### src/rtl/merge_operand_stager.sv
// Registered operand stager for the combinational merge/shift stage: collects A then B (+mode),
// holds them stable, captures the merge result. Optional out_par via MERGE_STAGER_PARITY_EN.
module merge_operand_stager #(
  parameter int unsigned DATA_W = 16,
  parameter int unsigned MODE_W = 3,
  parameter int unsigned CNT_W  = 8
) (
  input  logic              clk,
  input  logic              rst_n,
  input  logic              in_valid,
  output logic              in_ready,
  input  logic [DATA_W-1:0] in_data,
  input  logic              in_second,
  input  logic [MODE_W-1:0] in_mode,
  output logic [DATA_W-1:0] mg_a,
  output logic [DATA_W-1:0] mg_b,
  output logic [MODE_W-1:0] mg_mode,
  input  logic [DATA_W-1:0] mg_result,
  output logic              out_valid,
  input  logic              out_ready,
  output logic [DATA_W-1:0] out_data,
  output logic              out_err,
  output logic [CNT_W-1:0]  pair_cnt
`ifdef MERGE_STAGER_PARITY_EN
  ,
  output logic              out_par
`endif
);

  localparam logic [2:0] StIdle  = 3'd0;
  localparam logic [2:0] StHaveA = 3'd1;
  localparam logic [2:0] StEval  = 3'd2;
  localparam logic [2:0] StOut   = 3'd3;
  localparam logic [2:0] StOutA  = 3'd4;

  logic [2:0]        state_q, state_d;
  logic [DATA_W-1:0] mg_a_q, mg_a_d;
  logic [DATA_W-1:0] mg_b_q, mg_b_d;
  logic [MODE_W-1:0] mode_q, mode_d;
  logic [DATA_W-1:0] out_data_q, out_data_d;
  logic              out_err_q, out_err_d;
  logic              out_valid_q, out_valid_d;
  logic              err_pend_q, err_pend_d;
  logic [CNT_W-1:0]  cnt_q, cnt_d;
  logic              par_q, par_d;
  logic              accept, acc_a, acc_b;

  // Ready depends on registered state only, never on the input beat.
  assign in_ready = (state_q == StIdle) || (state_q == StHaveA) || (state_q == StOut);
  assign accept   = in_valid & in_ready;
  assign acc_a    = accept & ~in_second;
  assign acc_b    = accept & in_second;

  always_comb begin
    state_d     = state_q;
    mg_a_d      = mg_a_q;
    mg_b_d      = mg_b_q;
    mode_d      = mode_q;
    out_data_d  = out_data_q;
    out_err_d   = out_err_q;
    out_valid_d = out_valid_q;
    err_pend_d  = err_pend_q;
    cnt_d       = cnt_q;
    par_d       = par_q;
    case (state_q)
      StIdle: begin
        if (acc_a) begin
          mg_a_d  = in_data;
          state_d = StHaveA;
        end else if (acc_b) begin
          err_pend_d = 1'b1;
        end
      end
      StHaveA: begin
        if (acc_b) begin
          mg_b_d  = in_data;
          mode_d  = in_mode;
          state_d = StEval;
        end else if (acc_a) begin
          mg_a_d     = in_data;
          err_pend_d = 1'b1;
        end
      end
      StEval: begin
        out_data_d  = mg_result;
        par_d       = ^mg_result;
        out_err_d   = err_pend_q;
        err_pend_d  = 1'b0;
        out_valid_d = 1'b1;
        state_d     = StOut;
      end
      StOut: begin
        // A stray B here flags the next pair; the held result keeps its own flag.
        if (acc_b) err_pend_d = 1'b1;
        if (acc_a) mg_a_d = in_data;
        if (out_ready) begin
          out_valid_d = 1'b0;
          cnt_d       = cnt_q + CNT_W'(1);
          state_d     = acc_a ? StHaveA : StIdle;
        end else if (acc_a) begin
          state_d = StOutA;
        end
      end
      StOutA: begin
        if (out_ready) begin
          out_valid_d = 1'b0;
          cnt_d       = cnt_q + CNT_W'(1);
          state_d     = StHaveA;
        end
      end
      default: state_d = StIdle;
    endcase
  end

  always_ff @(posedge clk or negedge rst_n) begin
    if (!rst_n) begin
      state_q     <= StIdle;
      mg_a_q      <= '0;
      mg_b_q      <= '0;
      mode_q      <= '0;
      out_data_q  <= '0;
      out_err_q   <= 1'b0;
      out_valid_q <= 1'b0;
      err_pend_q  <= 1'b0;
      cnt_q       <= '0;
      par_q       <= 1'b0;
    end else begin
      state_q     <= state_d;
      mg_a_q      <= mg_a_d;
      mg_b_q      <= mg_b_d;
      mode_q      <= mode_d;
      out_data_q  <= out_data_d;
      out_err_q   <= out_err_d;
      out_valid_q <= out_valid_d;
      err_pend_q  <= err_pend_d;
      cnt_q       <= cnt_d;
      par_q       <= par_d;
    end
  end

  assign mg_a      = mg_a_q;
  assign mg_b      = mg_b_q;
  assign mg_mode   = mode_q;
  assign out_valid = out_valid_q;
  assign out_data  = out_data_q;
  assign out_err   = out_err_q;
  assign pair_cnt  = cnt_q;
`ifdef MERGE_STAGER_PARITY_EN
  assign out_par   = par_q;
`else
  logic unused_par;
  assign unused_par = par_q;
`endif

endmodule

### config.mk
export PLATFORM = ihp-sg13g2
export DESIGN_NAME = merge_operand_stager
export DESIGN_NICKNAME = d
export VERILOG_FILES = /design/src/rtl/merge_operand_stager.sv
export SDC_FILE = /design/constraint.sdc
export NUM_CORES = 1
export LEC_CHECK = 0
export BUFFER_PORTS_ARGS = -buffer_cell sg13g2_buf_2
export CORE_MARGIN = 35
export CORE_UTILIZATION = 40
export DETAILED_ROUTE_END_ITERATION = 16
export PLACE_DENSITY = 0.77
export SLEW_MARGIN = 40
export SYNTH_ARGS = -nofsm -noshare
export SYNTH_HDL_FRONTEND = slang
export SYNTH_SLANG_ARGS = --single-unit
### constraint.sdc
create_clock -name clk -period 1.45 [get_ports clk]
set_clock_uncertainty 0.05 [all_clocks]
set_input_delay 0 -clock clk [delete_from_list [all_inputs] [get_ports clk]]
set_output_delay 0 -clock clk [all_outputs]
set_load 0.02 [all_outputs]
-- Word level (Yosys, flattened, before mapping)
Index checks and enable logic that the tools add are counted.
- bitwise logic cells: 4
- equality and inequality tests: 12
- muxes and demuxes: 17
- reductions and logical operators: 14
- add/subtract/negate cells: 1
- operators with widths (operator ; number):
    $mux 16 ; 2
    $pmux 16 s2 ; 1
    $mux 3 ; 5
    $pmux 3 s5 ; 1
    $ne 2x2->1 const B ; 6
    $add 8x1->8 const B ; 1
    $reduce_and 2->1 ; 4
    $reduce_and 4->1 ; 2
    $eq 3x2->1 const B ; 2
    $mux 1 ; 6
    $pmux 1 s4 ; 1
    $reduce_bool 2->1 ; 2
    $reduce_bool 4->1 ; 1
    $reduce_or 2->1 ; 2
    $and 1x1->1 ; 3
    $eq 3x1->1 const B ; 1
    $eq 3x3->1 const B ; 1
    $logic_not 3->1 ; 1
    $ne 3x3->1 const B ; 1
    $logic_or 1x1->1 ; 2
    $ne 2x1->1 const B ; 1
    $pmux 1 s2 ; 1
    $not 1->1 ; 1
- flip-flop bits (word level): 65
- logic and storage cells: 57
- input bits: 40
- output and inout bits: 62

-- Longest topological paths before layout
Gate-level depths: netlist of run 1.
- depth in word-level cells: 8
- depth in mapped cells: 7
- gate-level depth less buffers: 4

-- Worst setup path before layout of run 1
Ideal clock, no wire load.
- path kind: reg-to-reg
- start point: register state_q[1]
- end point: register mg_a_q[10], in the netlist mg_a[10]
- stages on the path, launching flop included: 6
- data required time: 1.277 ns
- data arrival time: 0.910 ns
- slack: 0.367 ns
- setup time: 0.123 ns
- buffers on the path: 2
- clock period less this slack: 1.083 ns
- cells stage by stage: dfrbpq_1 > buf_8 > nor2b_2 > nor3_2 > buf_8 > mux2_2
- longest elaborated chain between the ends: 8
- elaborated cells on any way between the ends: 15
- classes of those cells: eq/ne (3); mux (3); bitwise (3); reduce/logical (6)
- ends and longest elaborated chain (what ; line ; text):
    start: declaration ; 36 ; logic [2:0] state_q, state_d;
    start signal: assignment ; 117 ; state_q <= StIdle;
    start signal: assignment ; 128 ; state_q <= state_d;
    $eq 3x1->1 / $logic_not 3->1 (equally long branches) ; 49, 65 ;
    $logic_or 1x1->1 (2 in a row) ; 49 ; assign in_ready = (state_q == StIdle) || (state_q == StHaveA) || (state_q == StOut);
    $and 1x1->1 ; 50 ; assign accept = in_valid & in_ready;
    $and 1x1->1 ; 51 ; assign acc_a = accept & ~in_second;
    $mux 16 (2 in a row) ; - ;
    $pmux 16 s2 ; 65 ; case (state_q)
    end signal: assignment ; 129 ; mg_a_q <= mg_a_d;
    end: declaration ; 37 ; logic [DATA_W-1:0] mg_a_q, mg_a_d;
Several ways; a longest one is shown, not always the timed one. The select of a mux whose other input is x is not followed.
A chain may end at the register's enable or synchronous reset.

-- Final worst setup path of run 1
- start point: register state_q[2]
- end point: register cnt_q[6], in the netlist pair_cnt[6]
- longest elaborated chain between the ends: 3
- elaborated cells on any way between the ends: 4
- classes of those cells: eq/ne (2); reduce/logical (2)
- ends and longest elaborated chain (what ; line ; text):
    $eq 3x2->1 / $eq 3x3->1 (equally long branches) ; 65 ;
    $reduce_or 2->1 (no source line) * ; - ;
    $reduce_and 2->1 (no source line) * ; - ;
    end signal: assignment ; 136 ; cnt_q <= cnt_d;
    end: declaration ; 44 ; logic [CNT_W-1:0] cnt_q, cnt_d;
Every way passes the cells marked *; elsewhere a longest branch is shown, timed or not.

==> impl_metrics.ini, run 1 <==
[place]
routabilityCongestion = 0.563
portBuffers = 101
post-place-cells = 307
place_hpwl_um = 9180

[finish]
syn_to_final_growth_pct = 42.7
final_cell_mix = buf_2 (104), dfrbpq_1 (65), dlygate4sd3_1 (39), mux2_1 (36), buf_1 (20)
antenna_cells = 0
layout_commonest_cell = buf_2
finalNetCount = 405
drive_above_1_share = 0.376
finalNonFillerCells = 378

[timing]
rsz0062_at_grt = no
clock.fmax_mhz = 776
setup_viol = 0
report.final.slew_viol_count = 0
fin_tns_setup_ps = 0
fin_crit_sh = 0.889
hold_viol = 0
relSlewSlack = 0.862
min_period_ps = 1290
worst_pin_slew_ps = 347
drv_fanout = 1

[detailed_routing]
drt_pass1_iterations = 4
metal3WireLength_um = 5330
ant_nets = 0
vias = 2007
wl_um = 11800
drtIter0Drc = 25
drt-metal2-wl_um = 6370
avgViaCountPerCell = 5.31
drc_errors = 0
post_drt_wl_per_cell_um = 31.3
wl_metal4_um = 113

[die]
initial_utilization = 0.420
die_y_um = 181
ios = 102
core_area_um2 = 11700
dieWidth_um = 181
rows = 28
nWellTaps = 0
die-area_um2 = 32800

[clocking]
postCtsSetupBuffers = 0
clk_path_buf_depth = 2
insertion_delay_ps = 330
clk_pin_slew_ps = 30
clock-root-buffer = buf_4
cts_htree_levels = 4
cts-buffers-inserted = 17
cts_tree = built
hold_buffers = 39
cts.sinks = 65
cts_resized = 0

[critical_path]
crit_path_end_kind = register
arrival_ps = 1440
crit_fanout = 7
start_kind = register
crit_type = register to register
crit_required_ps = 1600

[grt]
antenna_found_initial = 0
grt.overflow.total = 0
grt_pass1_wl_um = 17300
grt_pass1_vias = 2227
grt_usage = 0.0486
grt_max_degree = 17

[synth]
synth_area_leader_cell = dfrbpq_1
syn_nets = 229
netlist_area_um2 = 4930
yosys_warnings = 1
ys_ff_latch = 65
yosys-top-cells-area = dfrbpq_1 (65%), mux2_1 (13%), mux2_2 (6.5%)
netlist.area_leader.share = 0.646
syn_avg_cell_area_um2 = 26.1
yosysSeqAreaShare = 0.646
ys_types = 28
synthCells = 189

[worst_hold_path]
hold_path.class = input pin to register

[outcome]
violations = max-fanout violations
status = finished with violations

[power]
ir_drop_v = 0.0105
p_total_w = 0.00756
p_leak_nw = 357
p_per_area_nw_per_um2 = 1070

[job]
maxCapViolations = 0
[flip-flops by register name, indices dropped and copies added (netlist names)]
| name | cells |
|---|---|
| err_pend_q | 1 |
| mg_a | 16 |
| mg_b | 16 |
| mg_mode | 3 |
| out_data | 16 |
| out_err | 1 |
| out_valid | 1 |
| pair_cnt | 8 |
| state_q | 3 |
[Yosys cell counts, drive strengths merged]
master  count
mux2       52
nand3b      1
nand2       7
nand3       2
inv         4
xor2        3
o21ai       4
xnor2       5
nand4       2
nor2        6
nor4        2
and2        1
nand2b      5
nor3        6
a22oi       1
a221oi      1
dfrbpq     65
or2         1
a21o        1
buf         9
nor2b       5
a21oi       6
[area by class of cell]
| type | count | area [µm²] |
|---|---|---|
| multi-input cells | 111 | 1560 |
| clock buffers | 17 | 392 |
| flip-flops and latches | 65 | 3180 |
| repair buffers | 166 | 1800 |
| inverters | 4 | 21.8 |
| fillers | 574 | 4700 |
| clock inverters | 15 | 81.6 |
[layer usage]
metal   GRT usage  vias to the layer above  part of all wire
Metal4          0                        0            0.0096
Metal2      0.118                      914              0.54
Metal3     0.0805                       12              0.45
Metal5          0                        -                 0
Metal1          -                     1081                 -
[cells by family (layout without fill, tap and decap cells)]
family | after synthesis | in the layout | share of synthesized area
flip-flops | 65 | 65 | 0.646
AND/OR/NAND/NOR | 38 | 38 | 0.0696
multiplexers | 52 | 52 | 0.197
AO/OA/AOI/OAI | 13 | 13 | 0.0261
XOR/XNOR | 8 | 8 | 0.0236
buffers and inverters | 13 | 202 | 0.0375
[worst max-delay path: stages (launching register included)]
cell and delay [ps]:
dfrbpq_1 230, buf_1 170, nor2b_1 180, a22oi_1 160, nor4_1 230, xor2_1 150
[final timing paths]
| path | cells past startpoint | endpoint | slack, ps | from |
|---|---|---|---|---|
| worst max-delay path | 5 | pair_cnt[6] | 160 | state_q[2] |
| worst min register to register | 1 | pair_cnt[7] | 230 | pair_cnt[7] |
| min in group asynchronous | 2 | mg_a[5] | 230 | rst_n |
| worst min-delay path | 3 | out_data[11] | 170 | mg_result[11] |
| worst max register to register | 5 | pair_cnt[6] | 160 | state_q[2] |
| max in group asynchronous | 4 | mg_a[14] | 650 | rst_n |
[report_power, final]
part           internal [W]  switching (W)
combinational       0.00118        0.00114
sequential          0.00357       0.000307
clock              0.000861       0.000516
total               0.00560        0.00196
[metrics by stage]
stage / hold WS, ps / utilization / instance area [µm²] / worst slack (ps)
finish: 170 / 0.600 / 7040 / 161
global route: 141 / 0.600 / 7040 / 54.8
CTS: 151 / 0.600 / 7040 / 148
detailed placement: 140 / 0.505 / 5930 / 212
global placement: 138 / 0.505 / 5930 / 257
floorplan: 47.0 / - / 4930 / 367
Power figures use the tool's default switching activity.
==> run 2: changes to the inputs <==
--- a/config.mk
+++ b/config.mk
@@ -10,6 +10,7 @@
 export CORE_UTILIZATION = 40
 export DETAILED_ROUTE_END_ITERATION = 16
 export PLACE_DENSITY = 0.77
+export REMOVE_ABC_BUFFERS = 1
 export SLEW_MARGIN = 40
 export SYNTH_ARGS = -nofsm -noshare
 export SYNTH_HDL_FRONTEND = slang
==> run 2 against run 1 <==
The flow still finishes with violations (max-fanout violations). Die area unchanged. Setup slack better by 25 ps. Combinational power down 2%. Clock-buffer cell count unchanged. Non-clock buffer count unchanged. Clock power about the same.
==> impl_metrics.ini, run 2 (same netlist as run 1, synthesis figures left out) <==
[detailed_routing]
wl_um = 11800
drt_pass1_iterations = 4
avgViaCountPerCell = 5.21
drc_errors = 0
drtIter0Drc = 63
post_drt_wl_per_cell_um = 31.2
ant_nets = 0
vias = 1970

[critical_path]
arrival_ps = 1430
cpPeakStageDelay_ps = 280
crit_path_end_kind = register
crit_fanout = 8
cpMaxStageDelayCell = nor2b_1
crit_type = register to register
path_cells = nor2b_2, nor2b_1, buf_1, mux2_1
crit_required_ps = 1610
start_kind = register
critPathBufInv = 1
critical_path.top_delay_family = simple AND/OR/NAND/NOR gates

[clocking]
clock-root-buffer = buf_4
cts.sinks = 65
hold_buffers = 39
cts_htree_levels = 4
cts_tree = built
clk_path_buf_depth = 2
clk_pin_slew_ps = 30
insertion_delay_ps = 330
cts-buffers-inserted = 17
cts_resized = 0
postCtsSetupBuffers = 0

[finish]
finalNetCount = 405
drive_above_1_share = 0.368
layout_commonest_cell = buf_2
final_cell_mix = buf_2 (103), dfrbpq_1 (65), dlygate4sd3_1 (39), mux2_1 (36), buf_1 (23)
final_area_um2 = 6990
syn_to_final_growth_pct = 41.8
antenna_cells = 0
final_util = 0.596

[grt]
grt_max_degree = 17
gr-max-usage-layer = Metal2
grtUsagemetal3 = 0.0810
grt_pass1_wl_um = 17500
antenna_found_initial = 0
metal4_usage = 0
grt_usage = 0.0493
grt_pass1_vias = 2249
use_metal2 = 0.120
grt.overflow.total = 0

[timing]
clock.fmax_mhz = 791
min_period_ps = 1260
fin_crit_sh = 0.872
worst_pin_slew_ps = 298
report.final.slew_viol_count = 0
drv_fanout = 1
setup_viol = 0
hold_viol = 0
relSlewSlack = 0.881
rsz0062_at_grt = no

[place]
routabilityCongestion = 0.573
place_hpwl_um = 8970
dpl_cell_area_um2 = 5880
portBuffers = 101

[power]
p_per_area_nw_per_um2 = 1080
ir_drop_v = 0.00917
p_leak_nw = 361

[die]
initial_utilization = 0.420
die-area_um2 = 32800
dieWidth_um = 181
ios = 102
die_y_um = 181
nWellTaps = 0
rows = 28
core_area_um2 = 11700

[worst_hold_path]
hold_path.class = input pin to register

[job]
maxCapViolations = 0

[outcome]
violations = max-fanout violations
status = finished with violations
==> run 2: cell types whose count changed in the layout (fill, tap and decap cells not counted) <==
cell | previous run | this run
buf_1 | 20 | 23
buf_2 | 104 | 103
buf_4 | 1 | 2
buf_8 | 19 | 16
==> run 2: worst paths after layout <==
| path | from | endpoint | slack [ps] | cells after the start |
|---|---|---|---|---|
| max | state_q[1] | out_data[15] | 190 | 4 |
| min | mg_result[5] | out_data[5] | 170 | 3 |
| max reg2reg | state_q[1] | out_data[15] | 190 | 4 |
| min reg2reg | pair_cnt[7] | pair_cnt[7] | 230 | 1 |
| max in group asynchronous | rst_n | mg_a[12] | 670 | 4 |
| min in group asynchronous | rst_n | out_data[13] | 210 | 2 |
==> run 2: layer usage <==
layer,vias to the layer above,wire (µm)
Metal4,0,31
Metal1,1077,-
Metal3,8,5240
Metal2,885,6540
Metal5,-,0
==> run 2: final cells by class <==
| type | instances | area, µm² |
|---|---|---|
| Multi-Input combinational cell | 111 | 1560 |
| Clock inverter | 15 | 81.6 |
| Clock buffer | 17 | 392 |
| Inverter | 4 | 21.8 |
| Timing Repair Buffer | 166 | 1750 |
| Fill cell | 562 | 4740 |
| Sequential cell | 65 | 3180 |
==> run 2: per-stage QoR <==
step           setup TNS, ps  total power [W]  setup WS, ps  hold WS (ps)  cells
2_1_floorplan           -952          0.00513         -48.8          2.72    180
3_3_place_gp               0          0.00608           221           139    307
3_5_place_dp               0          0.00613           193           140    307
4_1_cts                    0          0.00761           189           151    378
5_1_grt                    0          0.00791          98.8           143    378
6_report                   0          0.00754           186           171    378
==> run 2: report_power, final <==
group          total (W)  internal [W]  switching, W
sequential       0.00388       0.00357      0.000315
clock            0.00139      0.000861      0.000529
combinational    0.00227       0.00113       0.00115
==> run 2: worst reg2reg max path: cells and delay by family (launching register included) <==
kind / cells / stage delay [ps]
simple gates: 2 / 430
buf+inv: 1 / 260
flops: 1 / 210
mux: 1 / 210
